**config.mk**
```make
export PLATFORM = asap7
export DESIGN_NAME = score_display_scan_flat
export DESIGN_NICKNAME = d
export VERILOG_FILES = /design/src/rtl/score_display_scan_pkg.sv /design/src/rtl/score_display_scan_if.sv /design/src/rtl/score_display_scan_bcd_to_7seg.sv /design/src/rtl/score_display_scan.sv /design/src/flat_wrapper.sv
export SDC_FILE = /design/constraint.sdc
export NUM_CORES = 1
export LEC_CHECK = 0
export BUFFER_PORTS_ARGS = -buffer_cell BUFx3_ASAP7_75t_R
export CORE_MARGIN = 1
export CORE_UTILIZATION = 55
export CORNER = TC
export DETAILED_ROUTE_END_ITERATION = 12
export MAX_ROUTING_LAYER = M5
export PLACE_DENSITY = 0.78
export SYNTH_ARGS = -nofsm -noshare
export SYNTH_HDL_FRONTEND = slang
export SYNTH_HIERARCHICAL = 1
export SYNTH_MINIMUM_KEEP_SIZE = 0
export SYNTH_SLANG_ARGS = --single-unit
```
**constraint.sdc**
```tcl
# times in ps, capacitances in fF
create_clock -name clk -period 1120 [get_ports clk]
set_input_delay 280 -clock clk [delete_from_list [all_inputs] [get_ports clk]]
set_output_delay 280 -clock clk [all_outputs]
set_load 1 [all_outputs]
```
**src/rtl/score_display_scan_pkg.sv**
```systemverilog
// Shared Pong display constants: active-low {g,f,e,d,c,b,a} segment patterns,
// score limit and the digit index type used by the scan driver.
package pong_pkg;

    localparam logic [6:0] SEG_BLANK = 7'h7F;
    localparam logic [6:0] SEG_0     = 7'h40;
    localparam logic [6:0] SEG_1     = 7'h79;
    localparam logic [6:0] SEG_2     = 7'h24;
    localparam logic [6:0] SEG_3     = 7'h30;
    localparam logic [6:0] SEG_4     = 7'h19;
    localparam logic [6:0] SEG_5     = 7'h12;
    localparam logic [6:0] SEG_6     = 7'h02;
    localparam logic [6:0] SEG_7     = 7'h78;
    localparam logic [6:0] SEG_8     = 7'h00;
    localparam logic [6:0] SEG_9     = 7'h10;

    localparam logic [6:0] MAX_SCORE = 7'd99;

    typedef enum logic [1:0] {
        DIG_R_ONES = 2'd0,
        DIG_R_TENS = 2'd1,
        DIG_L_ONES = 2'd2,
        DIG_L_TENS = 2'd3
    } digit_idx_t;

    function automatic logic [6:0] saturate_score(input logic [6:0] score);
        return (score > MAX_SCORE) ? MAX_SCORE : score;
    endfunction

    // Active-low anode strobe for each digit slot; idx0 is the rightmost digit.
    function automatic logic [3:0] anode_for(input digit_idx_t idx);
        logic [3:0] an;
        case (idx)
            DIG_R_ONES: an = 4'b1110;
            DIG_R_TENS: an = 4'b1101;
            DIG_L_ONES: an = 4'b1011;
            default:    an = 4'b0111;
        endcase
        return an;
    endfunction

endpackage

```
**src/rtl/score_display_scan_if.sv**
```systemverilog
// Score inputs and display pin outputs of the scan driver; the driver takes the slave side.
interface score_display_scan_if;

    logic [6:0] left_score;
    logic [6:0] right_score;
    logic [3:0] an;
    logic [6:0] seg;
    logic       dp;
    logic       frame_start;

    modport master (
        output left_score,
        output right_score,
        input  an,
        input  seg,
        input  dp,
        input  frame_start
    );

    modport slave (
        input  left_score,
        input  right_score,
        output an,
        output seg,
        output dp,
        output frame_start
    );

endinterface

```
**src/rtl/score_display_scan_bcd_to_7seg.sv**
```systemverilog
// Combinational BCD to active-low seven-segment decoder; codes 10-15 decode as blank.
module bcd_to_7seg
    import pong_pkg::*;
(
    input  logic [3:0] bcd_i,
    output logic [6:0] seg_o
);

    always_comb begin
        seg_o = SEG_BLANK;
        case (bcd_i)
            4'd0:    seg_o = SEG_0;
            4'd1:    seg_o = SEG_1;
            4'd2:    seg_o = SEG_2;
            4'd3:    seg_o = SEG_3;
            4'd4:    seg_o = SEG_4;
            4'd5:    seg_o = SEG_5;
            4'd6:    seg_o = SEG_6;
            4'd7:    seg_o = SEG_7;
            4'd8:    seg_o = SEG_8;
            4'd9:    seg_o = SEG_9;
            default: seg_o = SEG_BLANK;
        endcase
    end

endmodule

```
**src/rtl/score_display_scan.sv**
```systemverilog
// Time-multiplexed 4-digit score display driver with a once-per-frame score snapshot.
// Optional feature macro: BLANK_LEADING_ZERO_EN (blanks a zero tens digit).
module score_display_scan
    import pong_pkg::*;
#(
    parameter int REFRESH_DIV = 100000
) (
    input  logic                 clk,
    input  logic                 reset,
    score_display_scan_if.slave  bus
);

    localparam int              CNT_W    = $clog2(REFRESH_DIV);
    localparam logic [CNT_W-1:0] CNT_LAST = CNT_W'(REFRESH_DIV - 1);

    logic [CNT_W-1:0] div_cnt_q, div_cnt_d;
    digit_idx_t       idx_q, idx_d;
    logic [6:0]       left_snap_q, left_snap_d;
    logic [6:0]       right_snap_q, right_snap_d;
    logic [3:0]       an_q, an_d;
    logic [6:0]       seg_q, seg_d;
    logic             dp_q, dp_d;

    logic             tc;
    logic             frame_tc;
    logic [3:0]       left_tens, left_ones, right_tens, right_ones;
    logic [3:0]       digit;
    logic [6:0]       dec_seg;

    assign tc       = (div_cnt_q == CNT_LAST);
    assign frame_tc = tc && (idx_q == DIG_L_TENS);

    // The snapshot is taken on the idx3->idx0 boundary so a frame never mixes old and new scores.
    always_comb begin
        div_cnt_d    = tc ? '0 : div_cnt_q + 1'b1;
        idx_d        = tc ? digit_idx_t'(idx_q + 2'd1) : idx_q;
        left_snap_d  = frame_tc ? saturate_score(bus.left_score)  : left_snap_q;
        right_snap_d = frame_tc ? saturate_score(bus.right_score) : right_snap_q;
    end

    always_ff @(posedge clk or posedge reset) begin
        if (reset) begin
            div_cnt_q    <= '0;
            idx_q        <= DIG_R_ONES;
            left_snap_q  <= '0;
            right_snap_q <= '0;
        end else begin
            div_cnt_q    <= div_cnt_d;
            idx_q        <= idx_d;
            left_snap_q  <= left_snap_d;
            right_snap_q <= right_snap_d;
        end
    end

    assign left_tens  = 4'(left_snap_q  / 7'd10);
    assign left_ones  = 4'(left_snap_q  % 7'd10);
    assign right_tens = 4'(right_snap_q / 7'd10);
    assign right_ones = 4'(right_snap_q % 7'd10);

    always_comb begin
        digit = right_ones;
        case (idx_q)
            DIG_R_ONES: digit = right_ones;
            DIG_R_TENS: digit = right_tens;
            DIG_L_ONES: digit = left_ones;
            default:    digit = left_tens;
        endcase
    end

    bcd_to_7seg u_bcd_to_7seg (
        .bcd_i (digit),
        .seg_o (dec_seg)
    );

    // Tens slots are the odd indices; a blanked tens digit still strobes its anode.
    always_comb begin
        an_d = anode_for(idx_q);
        dp_d = (idx_q != DIG_L_ONES);
`ifdef BLANK_LEADING_ZERO_EN
        seg_d = (idx_q[0] && (digit == 4'd0)) ? SEG_BLANK : dec_seg;
`else
        seg_d = dec_seg;
`endif
    end

    always_ff @(posedge clk or posedge reset) begin
        if (reset) begin
            an_q  <= 4'b1111;
            seg_q <= SEG_BLANK;
            dp_q  <= 1'b1;
        end else begin
            an_q  <= an_d;
            seg_q <= seg_d;
            dp_q  <= dp_d;
        end
    end

    assign bus.an          = an_q;
    assign bus.seg         = seg_q;
    assign bus.dp          = dp_q;
    assign bus.frame_start = frame_tc;

endmodule

```
**src/flat_wrapper.sv**
```systemverilog
// flat-port wrapper written by rule: the top's interface ports become plain ports
module score_display_scan_flat import pong_pkg::*;
#(
    parameter int REFRESH_DIV = 100000
)
  (clk, reset, bus_left_score, bus_right_score, bus_an, bus_seg, bus_dp, bus_frame_start);
  score_display_scan_if bus_i ();
  input  logic clk;
  input  logic reset;
  input wire logic [$bits(bus_i.left_score)-1:0] bus_left_score;
  input wire logic [$bits(bus_i.right_score)-1:0] bus_right_score;
  output wire logic [$bits(bus_i.an)-1:0] bus_an;
  output wire logic [$bits(bus_i.seg)-1:0] bus_seg;
  output wire logic [$bits(bus_i.dp)-1:0] bus_dp;
  output wire logic [$bits(bus_i.frame_start)-1:0] bus_frame_start;
  assign bus_i.left_score = bus_left_score;
  assign bus_i.right_score = bus_right_score;
  assign bus_an = bus_i.an;
  assign bus_seg = bus_i.seg;
  assign bus_dp = bus_i.dp;
  assign bus_frame_start = bus_i.frame_start;
  score_display_scan #(.REFRESH_DIV(REFRESH_DIV)) u_core (.clk(clk), .reset(reset), .bus(bus_i));
endmodule
```
# Word-level counts from Yosys, hierarchy flattened
# Memories as Yosys holds them, arrays and structs flattened. A register that Yosys moved wholly into a read port is not among the register bits.
# Index checks and enable logic that the tools add are counted.
[classes] div_mod_pow=4 eq_ne=5 n_lt_le_gt_ge=2 n_mux=5 add_sub_neg=2 n_reduce_logical=2
[ops] operator="4-bit case mux with 3 select lines" n=2
[ops] operator="17-bit by 1-bit adder with 17-bit output, second input constant" n=1
[ops] operator="17-bit equality test, second input constant" n=1
[ops] operator="17-bit two-way mux" n=1
[ops] operator="7-bit by 4-bit divider with 7-bit output, second input constant" n=2
[ops] operator="7-bit greater-than comparator, second input constant" n=2
[ops] operator="7-bit by 4-bit remainder unit with 7-bit output, second input constant" n=2
[ops] operator="7-bit two-way mux" n=2
[ops] operator="2-bit equality test, second input constant" n=2
[ops] operator="2-bit by 1-bit adder with 2-bit output, second input constant" n=1
[ops] operator="2-bit by 1-bit equality test with 1-bit output, second input constant" n=1
[ops] operator="2-bit zero test" n=1
[ops] operator="2-bit != test, second input constant" n=1
[ops] operator="1-bit logical AND" n=1
[word_totals] input_bits=16 elab_cells=27 ff_bits=38 mem_bits_ro=112 memories=1
[memory_table] memory="(no name shown)" words=16 width=7 read_ports=1 rd_clocked_by_memory_dff=1 wr=0 line_no="score_display_scan_bcd_to_7seg.sv:11" source="case (bcd_i)"

# Depth between registers and ports, before layout
# Gate-level depths: netlist of run 1.
[logic_depth] depth_word=2 depth_mapped=12

# Hierarchy
# The synthesis of run 1 kept the hierarchy.
[modules_own_cells] mod="score_display_scan" seq_area_each_um2=16.680 area_per_inst_um2=40.751 n_inst=1 cells_each=294
[modules_own_cells] mod="bcd_to_7seg" seq_area_each_um2=0.000 area_per_inst_um2=2.420 n_inst=1 cells_each=27

# Worst setup path before layout of run 1
# OpenSTA, ideal clock, no wires.
[synth_path] path_type="register to output" startpoint="register u_core.div_cnt_q[5]" endpoint="output port bus_frame_start" setup_slack_ps=616.0 t_arrival_ps=224.0 t_required_ps=840.0 path_stages_with_launch=6 cell_sequence="DFFASRHQNx1 INVx1 OR4x1 OR4x1 OR3x1 NOR2x1"
[synth_via] elab_chain_len=2
[synth_lines] item="from (decl)" line_no="score_display_scan.sv:16" source="logic [CNT_W-1:0] div_cnt_q, div_cnt_d;"
[synth_lines] item="from (signal assigned)" line_no="score_display_scan.sv:48" source="div_cnt_q <= div_cnt_d;"
[synth_lines] item="17-bit equality test" line_no="score_display_scan.sv:30" source="assign tc = (div_cnt_q == CNT_LAST);"
[synth_lines] item="1-bit logical AND" line_no="score_display_scan.sv:31" source="assign frame_tc = tc && (idx_q == DIG_L_TENS);"
[synth_lines] item="to (decl)" line_no="flat_wrapper.sv:15" source="output wire logic [$bits(bus_i.frame_start)-1:0] bus_frame_start;"
# No other way between the ends.

# Worst setup path after layout of run 1
[layout_path] startpoint="register u_core.idx_q[0]" endpoint="register u_core.seg_q[3] (netlist: u_core/bus.seg[3])"
[layout_via] elab_chain_len=2 elab_cells_between_ends=4
[layout_lines] item="from (decl)" line_no="score_display_scan.sv:17" source="digit_idx_t idx_q, idx_d;"
[layout_lines] item="from (signal assigned)" line_no="score_display_scan.sv:49" source="idx_q <= idx_d;"
[layout_lines] item="2-bit equality test (tied with other cells)" line_no="score_display_scan.sv:62" source="case (idx_q)"
[layout_lines] item="4-bit case mux with 3 select lines (*)" line_no="score_display_scan.sv:62"
[layout_lines] item="net u_core.digit[2]" line_no="score_display_scan.sv:27" source="logic [3:0] digit;"
[layout_lines] item="to (decl)" line_no="score_display_scan.sv:21" source="logic [6:0] seg_q, seg_d;"
# Mark *: on every way through the listed nets, which the timed path passes. The rest lies on a longest branch.
# A chain may end at the register's enable or synchronous reset.

==> flow_metrics.tcl, run 1 <==
set metrics [dict create \
    syn_area_um2 43.2 \
    cts-resized-gates 0 \
    crit_path_end_kind "register" \
    synthSimpleGateAreaFrac 0.271 \
    wl_um 731 \
    power_density_nw_per_um2 1100 \
    yosysWarnings 34 \
    yosysSeqAreaShare 0.386 \
    finalCritPeriodShare 0.556 \
    finalSetupViolCount 0 \
    status "finished clean" \
    antennaDiodeCount 0 \
    dpl.cell_count 444 \
    yosys.area.top_type "DFFASRHQNx1" \
    postSynthCellCount 321 \
    grt_first_pass_wirelength_mm 1.24 \
    layout-drive-gt1-share 0.268 \
    areaGrowthSynthToFinish_pct 13.7 \
    whs_path_depth 0 \
    overflow 0 \
    grt_pass1_vias 2712 \
    dp_hpwl_um 550 \
    clk_latency_ps 59 \
    yosysTopAreaCellShare 0.386 \
    cp_num_buf_inv 2 \
    core_um2 76.0 \
    synth_common_cells "DFFASRHQNx1 (44), INVx1 (39), AND3x1 (30), AO21x1 (29), NAND2x1 (24)" \
    hold_slack_ps 58.5 \
    clockBufferDepth 2 \
    wl_per_cell_um 1.62 \
    required_ps 1163 \
    irDropWorstVdd_uv 415 \
    drt_iter0_drc 95 \
    ys_types 36 \
    slowest_stage "DFFASRHQNx1" \
    critical-path-top-delay-family "compound AO/OA/AOI/OAI gates" \
    cts_setup_buffers 0 \
    place_congestion 0.639 \
    rrSetupSlack_ps 497 \
    ys.flop_type "DFFASRHQNx1" \
    grt_max_degree 45 \
    fin_cells 452 \
    grt.total_usage 0.0999 \
    startpoint_type "register" \
    cts_buffers 5 \
    hold_class "reg -> reg" \
    layout_min_cycle_time_ps 623 \
    crit_type "reg -> reg" \
    ys_seq_elements 44 \
    initial_core_util 0.568 \
    max_stage_delay_ps 149 \
    n_fill_cell 409 \
    p_comb_frac 0.071 \
    ios 29 \
    p_leak_uw 0.0425 \
    crit_chain "INVx1 -> OR4x1 -> OA211x2 -> OA31x2 -> AO21x1 -> NOR3x1 -> AOI211x1 -> INVx1 -> AND4x2 -> OR3x2" \
    vias 3121 \
    p_sw_uw 19.7 \
    synth_xor_area_frac 0.0483 \
    synth_area_leaders "DFFASRHQNx1 (39%), AND3x1 (6.1%), AO21x1 (5.9%)" \
    ctsHoldBuffers 0 \
    synthAdderAreaFrac 0 \
    drv_cap 0 \
    layout.area.seq_um2 16.7 \
    dieArea_um2 118 \
    tightestPinTransition_ps 207 \
    rr_worst_depth 10 \
    slew_violations 0 \
    clk_pin_slew_ps 48 \
    worstSetupPathDepth 10 \
    finalHoldViolations 0 \
    avgViaCountPerCell 6.90 \
    postSynthAreaPerCell_um2 0.134 \
    rsz0062_at_grt "no" \
    cts_root_buf "BUFx2" \
    cp_common_cell "INVx1" \
    cp_max_fo 24 \
    cts_tree "built" \
    portBuffers 28 \
    internal-power_uw 34.3 \
    ant_nets 0 \
    drc 0 \
    pwr-share-clk 0.429 \
    nNetsFinal 403 \
    ctsHtreeMaxLevel 2 \
    max_freq_mhz 1610 \
    die_w_um 10.9 \
    rows 32 \
    p_sw_frac 0.364 \
    die_height_um 10.9 \
    firstDrtPassIters 2 \
    setup_tns_ps 0 \
    async_reset_ff_frac 1.00 \
    skew_ps 7.80 \
    p_seq_frac 0.501 \
    synth_comb_area_leader "simple AND/OR/NAND/NOR gates" \
    synth_compound_area_frac 0.232 \
    placed_area_um2 48.4 \
    relSlewSlack 0.353 \
    yosysMostFrequentCell "DFFASRHQNx1" \
    worstPathArrival_ps 666 \
    cts_sinks 44 \
    design_area_um2 49.1 \
    multi_input_area_um2 23.8 \
]
worst reg2reg max path, stage by stage (launching register included):
cell and delay (ps):
DFFASRHQNx1 149, INVx1 113, OR4x1 70, OA211x2 52, OA31x2 27, AO21x1 30, NOR3x1 17, AOI211x1 48
INVx1 44, AND4x2 42, OR3x2 17
layout by cell type, fill, tap and decap left out, drive strengths merged:
| cell type | n |
|---|---|
| DFFASRHQN | 44 |
| TIEHI | 44 |
| INV | 42 |
| BUF | 33 |
| AND3 | 30 |
| AO21 | 30 |
| NAND2 | 24 |
| OR3 | 19 |
| AND2 | 14 |
| NOR2 | 12 |
| OA21 | 12 |
| OR4 | 10 |
| OA211 | 10 |
| OR2 | 9 |
| XNOR2 | 9 |
| AND4 | 9 |
| AOI211 | 5 |
| AO221 | 5 |
| XOR2 | 4 |
| OAI21 | 4 |
| AO211 | 3 |
| AO22 | 3 |
| OAI22 | 2 |
| AOI221 | 2 |
| AOI22 | 2 |
| OR5 | 1 |
| OA31 | 1 |
| NOR3 | 1 |
| AOI21 | 1 |
| OA221 | 1 |
| OA22 | 1 |
| AO32 | 1 |
path summary, 6_finish.rpt:
kind                                startpoint             endpoint
min in group asynchronous                reset  u_core/div_cnt_q[2]
hold reg to reg            u_core/div_cnt_q[0]  u_core/div_cnt_q[0]
max in group asynchronous                reset     u_core/bus.an[3]
setup / recovery               u_core/idx_q[0]    u_core/bus.seg[3]
hold / removal             u_core/div_cnt_q[0]  u_core/div_cnt_q[0]
setup reg to reg               u_core/idx_q[0]    u_core/bus.seg[3]
area by class of cell:
class	count	share of cell area
Inverter	39	0.0351
Clock buffer	5	0.00743
Tap cell	64	0.0380
Multi-Input combinational cell	225	0.485
Timing Repair Buffer	28	0.0499
Tie cell	44	0.0392
Clock inverter	3	0.00564
Sequential cell	44	0.340
logic make-up after synthesis:
family	after synthesis
flip-flops	44
AO/OA/AOI/OAI	83
XOR/XNOR	13
AND/OR/NAND/NOR	129
buffers and inverters	51
other	1
state kept, by name, summed over array words and instances (netlist names):
register and cells:
u_core/bus.an 4, u_core/idx_q 2, u_core/right_snap_q 7, u_core/left_snap_q 7, u_core/div_cnt_q 17, u_core/bus.seg 7
power by group through the flow:
stage	clock network, uW	logic [uW]	registers (uW)
after CTS	23.4	3.80	27.0
final	23.1	3.83	27.0
after detailed placement	0	3.79	28.1
after global placement	0	3.77	28.1
after global routing	24.7	4.09	27.0
after floorplan	0	2.12	28.1
stage by stage:
| step | power (uW) | util | setup WS [ps] |
|---|---|---|---|
| final | 54.0 | 0.645 | 497 |
| after global routing | 55.8 | 0.645 | 474 |
| after CTS | 54.2 | 0.645 | 503 |
| after detailed placement | 31.9 | 0.637 | 513 |
| after global placement | 31.9 | 0.637 | 518 |
| after floorplan | 30.3 | - | 616 |
per-layer routing:
| metal | GRT usage | routed length (um) |
|---|---|---|
| M2 | 0.187 | 298 |
| M3 | 0.150 | 359 |
| M4 | 0.0194 | 60 |
| M5 | 0.0184 | 13 |
| M6 | - | 0 |
| M7 | - | 0 |
Note: power is estimated with default switching activity, not from simulation.
==> inputs of run 2 (changes only) <==
CORE_UTILIZATION = 54   (was 55)
PLACE_DENSITY = 0.8   (was 0.78)
clock period = 560 ps   (was 1120 ps; I/O delays follow)
==> run 2 against run 1 <==
Effect of this change:
- non-clock buffer count increased by 3
- final cell count increased by 0.66%
- sequential share of layout area decreased by 0.18 points
- die area increased by 1.5%
- worst setup slack got worse by 420 ps
- sequential power increased by 100%
- first-iteration DRC count unchanged
- final area increased by 0.53%
- critical path type unchanged
- largest cell class unchanged
- largest power group unchanged
- highest routed layer unchanged
==> flow_metrics.tcl, run 2 (synthesized netlist as in run 1, its figures left out) <==
set metrics [dict create \
    clk_pin_slew_ps 44 \
    grt.total_usage 0.0958 \
    rows 32 \
    drv_cap 0 \
    final_cell_mix "DFFASRHQNx1 (44), TIEHIx1 (44), INVx1 (38)" \
    layout_min_cycle_time_ps 482 \
    layout-drive-gt1-share 0.274 \
    ant_nets 0 \
    grt_pass1_vias 2745 \
    slowest_stage "DFFASRHQNx1" \
    drt_iter0_drc 95 \
    firstDrtPassIters 4 \
    max_freq_mhz 2070 \
    portBuffers 28 \
    required_ps 603 \
    areaGrowthSynthToFinish_pct 14.3 \
    slew_violations 0 \
    worstPathArrival_ps 525 \
    cts-resized-gates 0 \
    layout_setup_ws_ps 78.0 \
    max_stage_delay_ps 92 \
    place_congestion 0.612 \
    top_register "u_core/div_cnt_q" \
    dieArea_um2 120 \
    clockBufferDepth 2 \
    grt_first_pass_wirelength_mm 1.20 \
    setup_tns_ps 0 \
    die_height_um 10.9 \
    crit_type "reg -> reg" \
    status "finished clean" \
    cts_buffers 5 \
    wl_um 707 \
    finalCritPeriodShare 0.861 \
    power_density_nw_per_um2 2180 \
    finalSetupViolCount 0 \
    nNetsFinal 406 \
    p_total_uw 108 \
    antennaDiodeCount 0 \
    dp_hpwl_um 545 \
    dp_worst_setup_slack_ps 88.3 \
    avgViaCountPerCell 6.89 \
    cts_sinks 44 \
    cts_setup_buffers 0 \
    grt_max_degree 45 \
    wl_per_cell_um 1.55 \
    drc 0 \
    crit_path_end_kind "register" \
    finalHoldViolations 0 \
    cts_tree "built" \
    skew_ps 5.54 \
    die_w_um 10.9 \
    rsz0062_at_grt "no" \
    cp_max_fo 12 \
    overflow 0 \
    tightestPinTransition_ps 209 \
    hold_slack_ps 59.4 \
    core_um2 77.0 \
    ctsHtreeMaxLevel 2 \
    hold_class "reg -> reg" \
    ios 29 \
    irDropWorstVdd_uv 1040 \
    final_util 0.641 \
    startpoint_type "register" \
    p_leak_uw 0.0431 \
    cts_root_buf "BUFx2" \
    relSlewSlack 0.346 \
    crit_chain "INVx1 -> AND4x1 -> OA211x2 -> OA31x2 -> AO21x1 -> AND4x1 -> AOI211x1 -> INVx1 -> AND4x2 -> OR3x2" \
    largest_reg_flops 17 \
    ctsHoldBuffers 0 \
    vias 3133 \
    initial_core_util 0.561 \
    clk_latency_ps 57 \
]
run 2: cell type report:
type / count / area (um2)
Tap cell: 64 / 1.87
Tie cell: 44 / 1.92
Fill cell: 436 / 27.6
Multi-Input combinational cell: 225 / 23.8
Inverter: 39 / 1.72
Clock inverter: 3 / 0.277
Sequential cell: 44 / 16.7
Timing Repair Buffer: 31 / 2.71
Clock buffer: 5 / 0.365
run 2: final timing paths:
check / from / end / slack (ps) / depth (start not counted)
min in group asynchronous: reset / u_core/div_cnt_q[0] / 123 / 2
worst min-delay path: u_core/div_cnt_q[0] / u_core/div_cnt_q[0] / 59 / 0
worst max register to register: u_core/idx_q[1] / u_core/bus.seg[3] / 78 / 10
worst min register to register: u_core/div_cnt_q[0] / u_core/div_cnt_q[0] / 59 / 0
max in group asynchronous: reset / u_core/bus.an[2] / 345 / 2
worst max-delay path: u_core/idx_q[1] / u_core/bus.seg[3] / 78 / 10
run 2: critical path: cells and delay by family, from the launching register on:
kind                   cells  cell delay, ps
AOI/OAI and AO/OA          4             121
buffers and inverters      2             103
DFF                        1              92
and+or+nand+nor            4             150
run 2: power breakdown:
group / internal (uW) / switching [uW] / total [uW]
clock network: 12.1 / 33.8 / 45.9
logic: 2.39 / 5.11 / 7.53
registers: 54.0 / 0 / 54.0
total: 68.6 / 38.9 / 108
run 2: routing by layer:
metal	wire, um	track usage
M2	280	0.178
M7	0	-
M3	348	0.146
M6	0	-
M4	68	0.0193
M5	10	0.0152
run 2: through the flow:
| stage | cell area, um2 | instances |
|---|---|---|
| global route | 49.3 | 455 |
| floorplan | 45.1 | 364 |
| detailed placement | 48.7 | 447 |
| finish | 49.3 | 455 |
| CTS | 49.3 | 455 |
| global placement | 48.7 | 447 |
==> inputs of run 3 (changes only) <==
CORE_UTILIZATION = 50   (was 54)
PLACE_DENSITY = 0.75   (was 0.8)
SLEW_MARGIN = 20   (was unset)
==> run 3 against run 2 <==
Effect of this change:
- worst setup slack improved by 18 ps
- critical path type is now reg -> out
- critical endpoint is now bus_frame_start
- final cell count increased by 1.1%
- final area increased by 0.56%
- global-route usage increased by 0.16 points
- power increased by 3.0%
- largest cell class unchanged
- sequential share of layout area decreased by 0.19 points
==> flow_metrics.tcl, run 3 (synthesized netlist as in run 1, its figures left out) <==
set metrics [dict create \
    drt_iter0_drc 120 \
    antennaDiodeCount 0 \
    hold_class "reg -> reg" \
    hold_end "u_core/div_cnt_q[0]" \
    skew_ps 5.75 \
    cts_tree "built" \
    p_seq_frac 0.488 \
    final_cell_mix "DFFASRHQNx1 (44), TIEHIx1 (44), INVx1 (38)" \
    irDropWorstVdd_uv 981 \
    largest_reg_flops 17 \
    whs_path_depth 0 \
    p_total_uw 111 \
    wl_per_cell_um 1.60 \
    top_register "u_core/div_cnt_q" \
    cts_sinks 44 \
    finalHoldViolations 0 \
    cts_setup_buffers 0 \
    grt_pass1_vias 2813 \
    drc 0 \
    p_sw_frac 0.335 \
    grt_first_pass_wirelength_mm 1.25 \
    ios 29 \
    grt.total_usage 0.0974 \
    cts_buffers 5 \
    overflow 0 \
    startpoint_type "register" \
    areaGrowthSynthToFinish_pct 14.9 \
    p_leak_uw 0.0433 \
    wl_um 738 \
    grt_max_degree 27 \
    avgViaCountPerCell 6.67 \
    design_area_um2 49.6 \
    core_um2 84.8 \
    p_comb_frac 0.070 \
    ctsHoldBuffers 0 \
    cts_root_buf "BUFx2" \
    reg2reg_from "u_core/idx_q[1]" \
    hold_slack_ps 58.5 \
    place_congestion 0.602 \
    die_w_um 11.3 \
    clockBufferDepth 2 \
    p_sw_uw 37.1 \
    clk_latency_ps 57 \
    layout_min_cycle_time_ps 464 \
    required_ps 420 \
    crit_path_end_kind "output port" \
    pwr-share-clk 0.442 \
    dieArea_um2 128 \
    finalCritPeriodShare 0.829 \
    placed_area_um2 48.9 \
    portBuffers 28 \
    dp_hpwl_um 578 \
    initial_core_util 0.509 \
    status "finished clean" \
    relSlewSlack 0.591 \
    rows 34 \
    ant_nets 0 \
    slew_violations 0 \
    firstDrtPassIters 6 \
    worstReg2RegEnd "u_core/bus.seg[3]" \
    cts-resized-gates 0 \
    max_freq_mhz 2160 \
    rr_worst_depth 10 \
    internal-power_uw 73.6 \
    rrSetupSlack_ps 105 \
    crit_type "reg -> out" \
    drv_cap 0 \
    layout-drive-gt1-share 0.276 \
    nNetsFinal 407 \
    setup_tns_ps 0 \
    tightestPinTransition_ps 131 \
    min-delay-start "u_core/div_cnt_q[0]" \
    die_height_um 11.3 \
    clk_pin_slew_ps 42 \
    cp_max_fo 8 \
    rsz0062_at_grt "no" \
    power_density_nw_per_um2 2230 \
    finalSetupViolCount 0 \
    final_util 0.585 \
    worstPathArrival_ps 324 \
    ctsHtreeMaxLevel 2 \
    vias 3069 \
]
==> run 3: cell types whose count changed in the layout (fill, tap and decap cells not counted), sizes merged <==
cell  previous run  this run
BUF             36        38
INV             42        41
==> run 3: worst max-delay path by stage <==
stage | start | to | slack [ps]
after global placement | u_core/idx_q[1] | u_core/bus.seg[3] | 123
after detailed placement | u_core/idx_q[1] | u_core/bus.seg[3] | 117
after global routing | u_core/div_cnt_q[5] | bus_frame_start | 83
final | u_core/div_cnt_q[5] | bus_frame_start | 96
after CTS | u_core/div_cnt_q[5] | bus_frame_start | 96
after floorplan | u_core/idx_q[0] | u_core/bus.seg[3] | 122
==> run 3: cell type report <==
class                   instances  area [um2]
tie cells                      44        1.92
well taps                      68        1.98
multi-input cells             225        23.8
clock buffers                   6       0.539
inverters                      39        1.72
fillers                       473        35.2
repair buffers                 32        2.80
flip-flops and latches         44        16.7
clock inverters                 2       0.175
==> run 3: stage by stage <==
step                      setup WS [ps]  instances
final                              96.0        460
after global placement              123        452
after global routing               83.1        460
after detailed placement            117        452
after floorplan                     122        364
after CTS                          96.2        460
==> run 3: power by group through the flow <==
stage,clock (uW),combinational [uW],sequential [uW]
after global routing,52.0,8.33,54.0
after detailed placement,0,7.67,56.3
after floorplan,0,4.21,56.3
after CTS,49.5,7.68,54.1
after global placement,0,7.64,56.3
final,49.0,7.74,54.1
==> run 3: metal layers <==
layer | up-vias | routed length [um] | track usage
M2 | 1683 | 292 | 0.172
M4 | 17 | 56 | 0.0197
M5 | 0 | 14 | 0.0188
M1 | 1225 | - | -
M3 | 144 | 375 | 0.154
M7 | - | 0 | -
M6 | 0 | 0 | -
==> run 3: worst max-delay path: stages (launching register included) <==
cell	delay, ps
DFFASRHQNx1	78
INVx1	20
OR4x1	39
OR4x1	41
OR3x1	52
NOR2x1	18
BUFx3	19
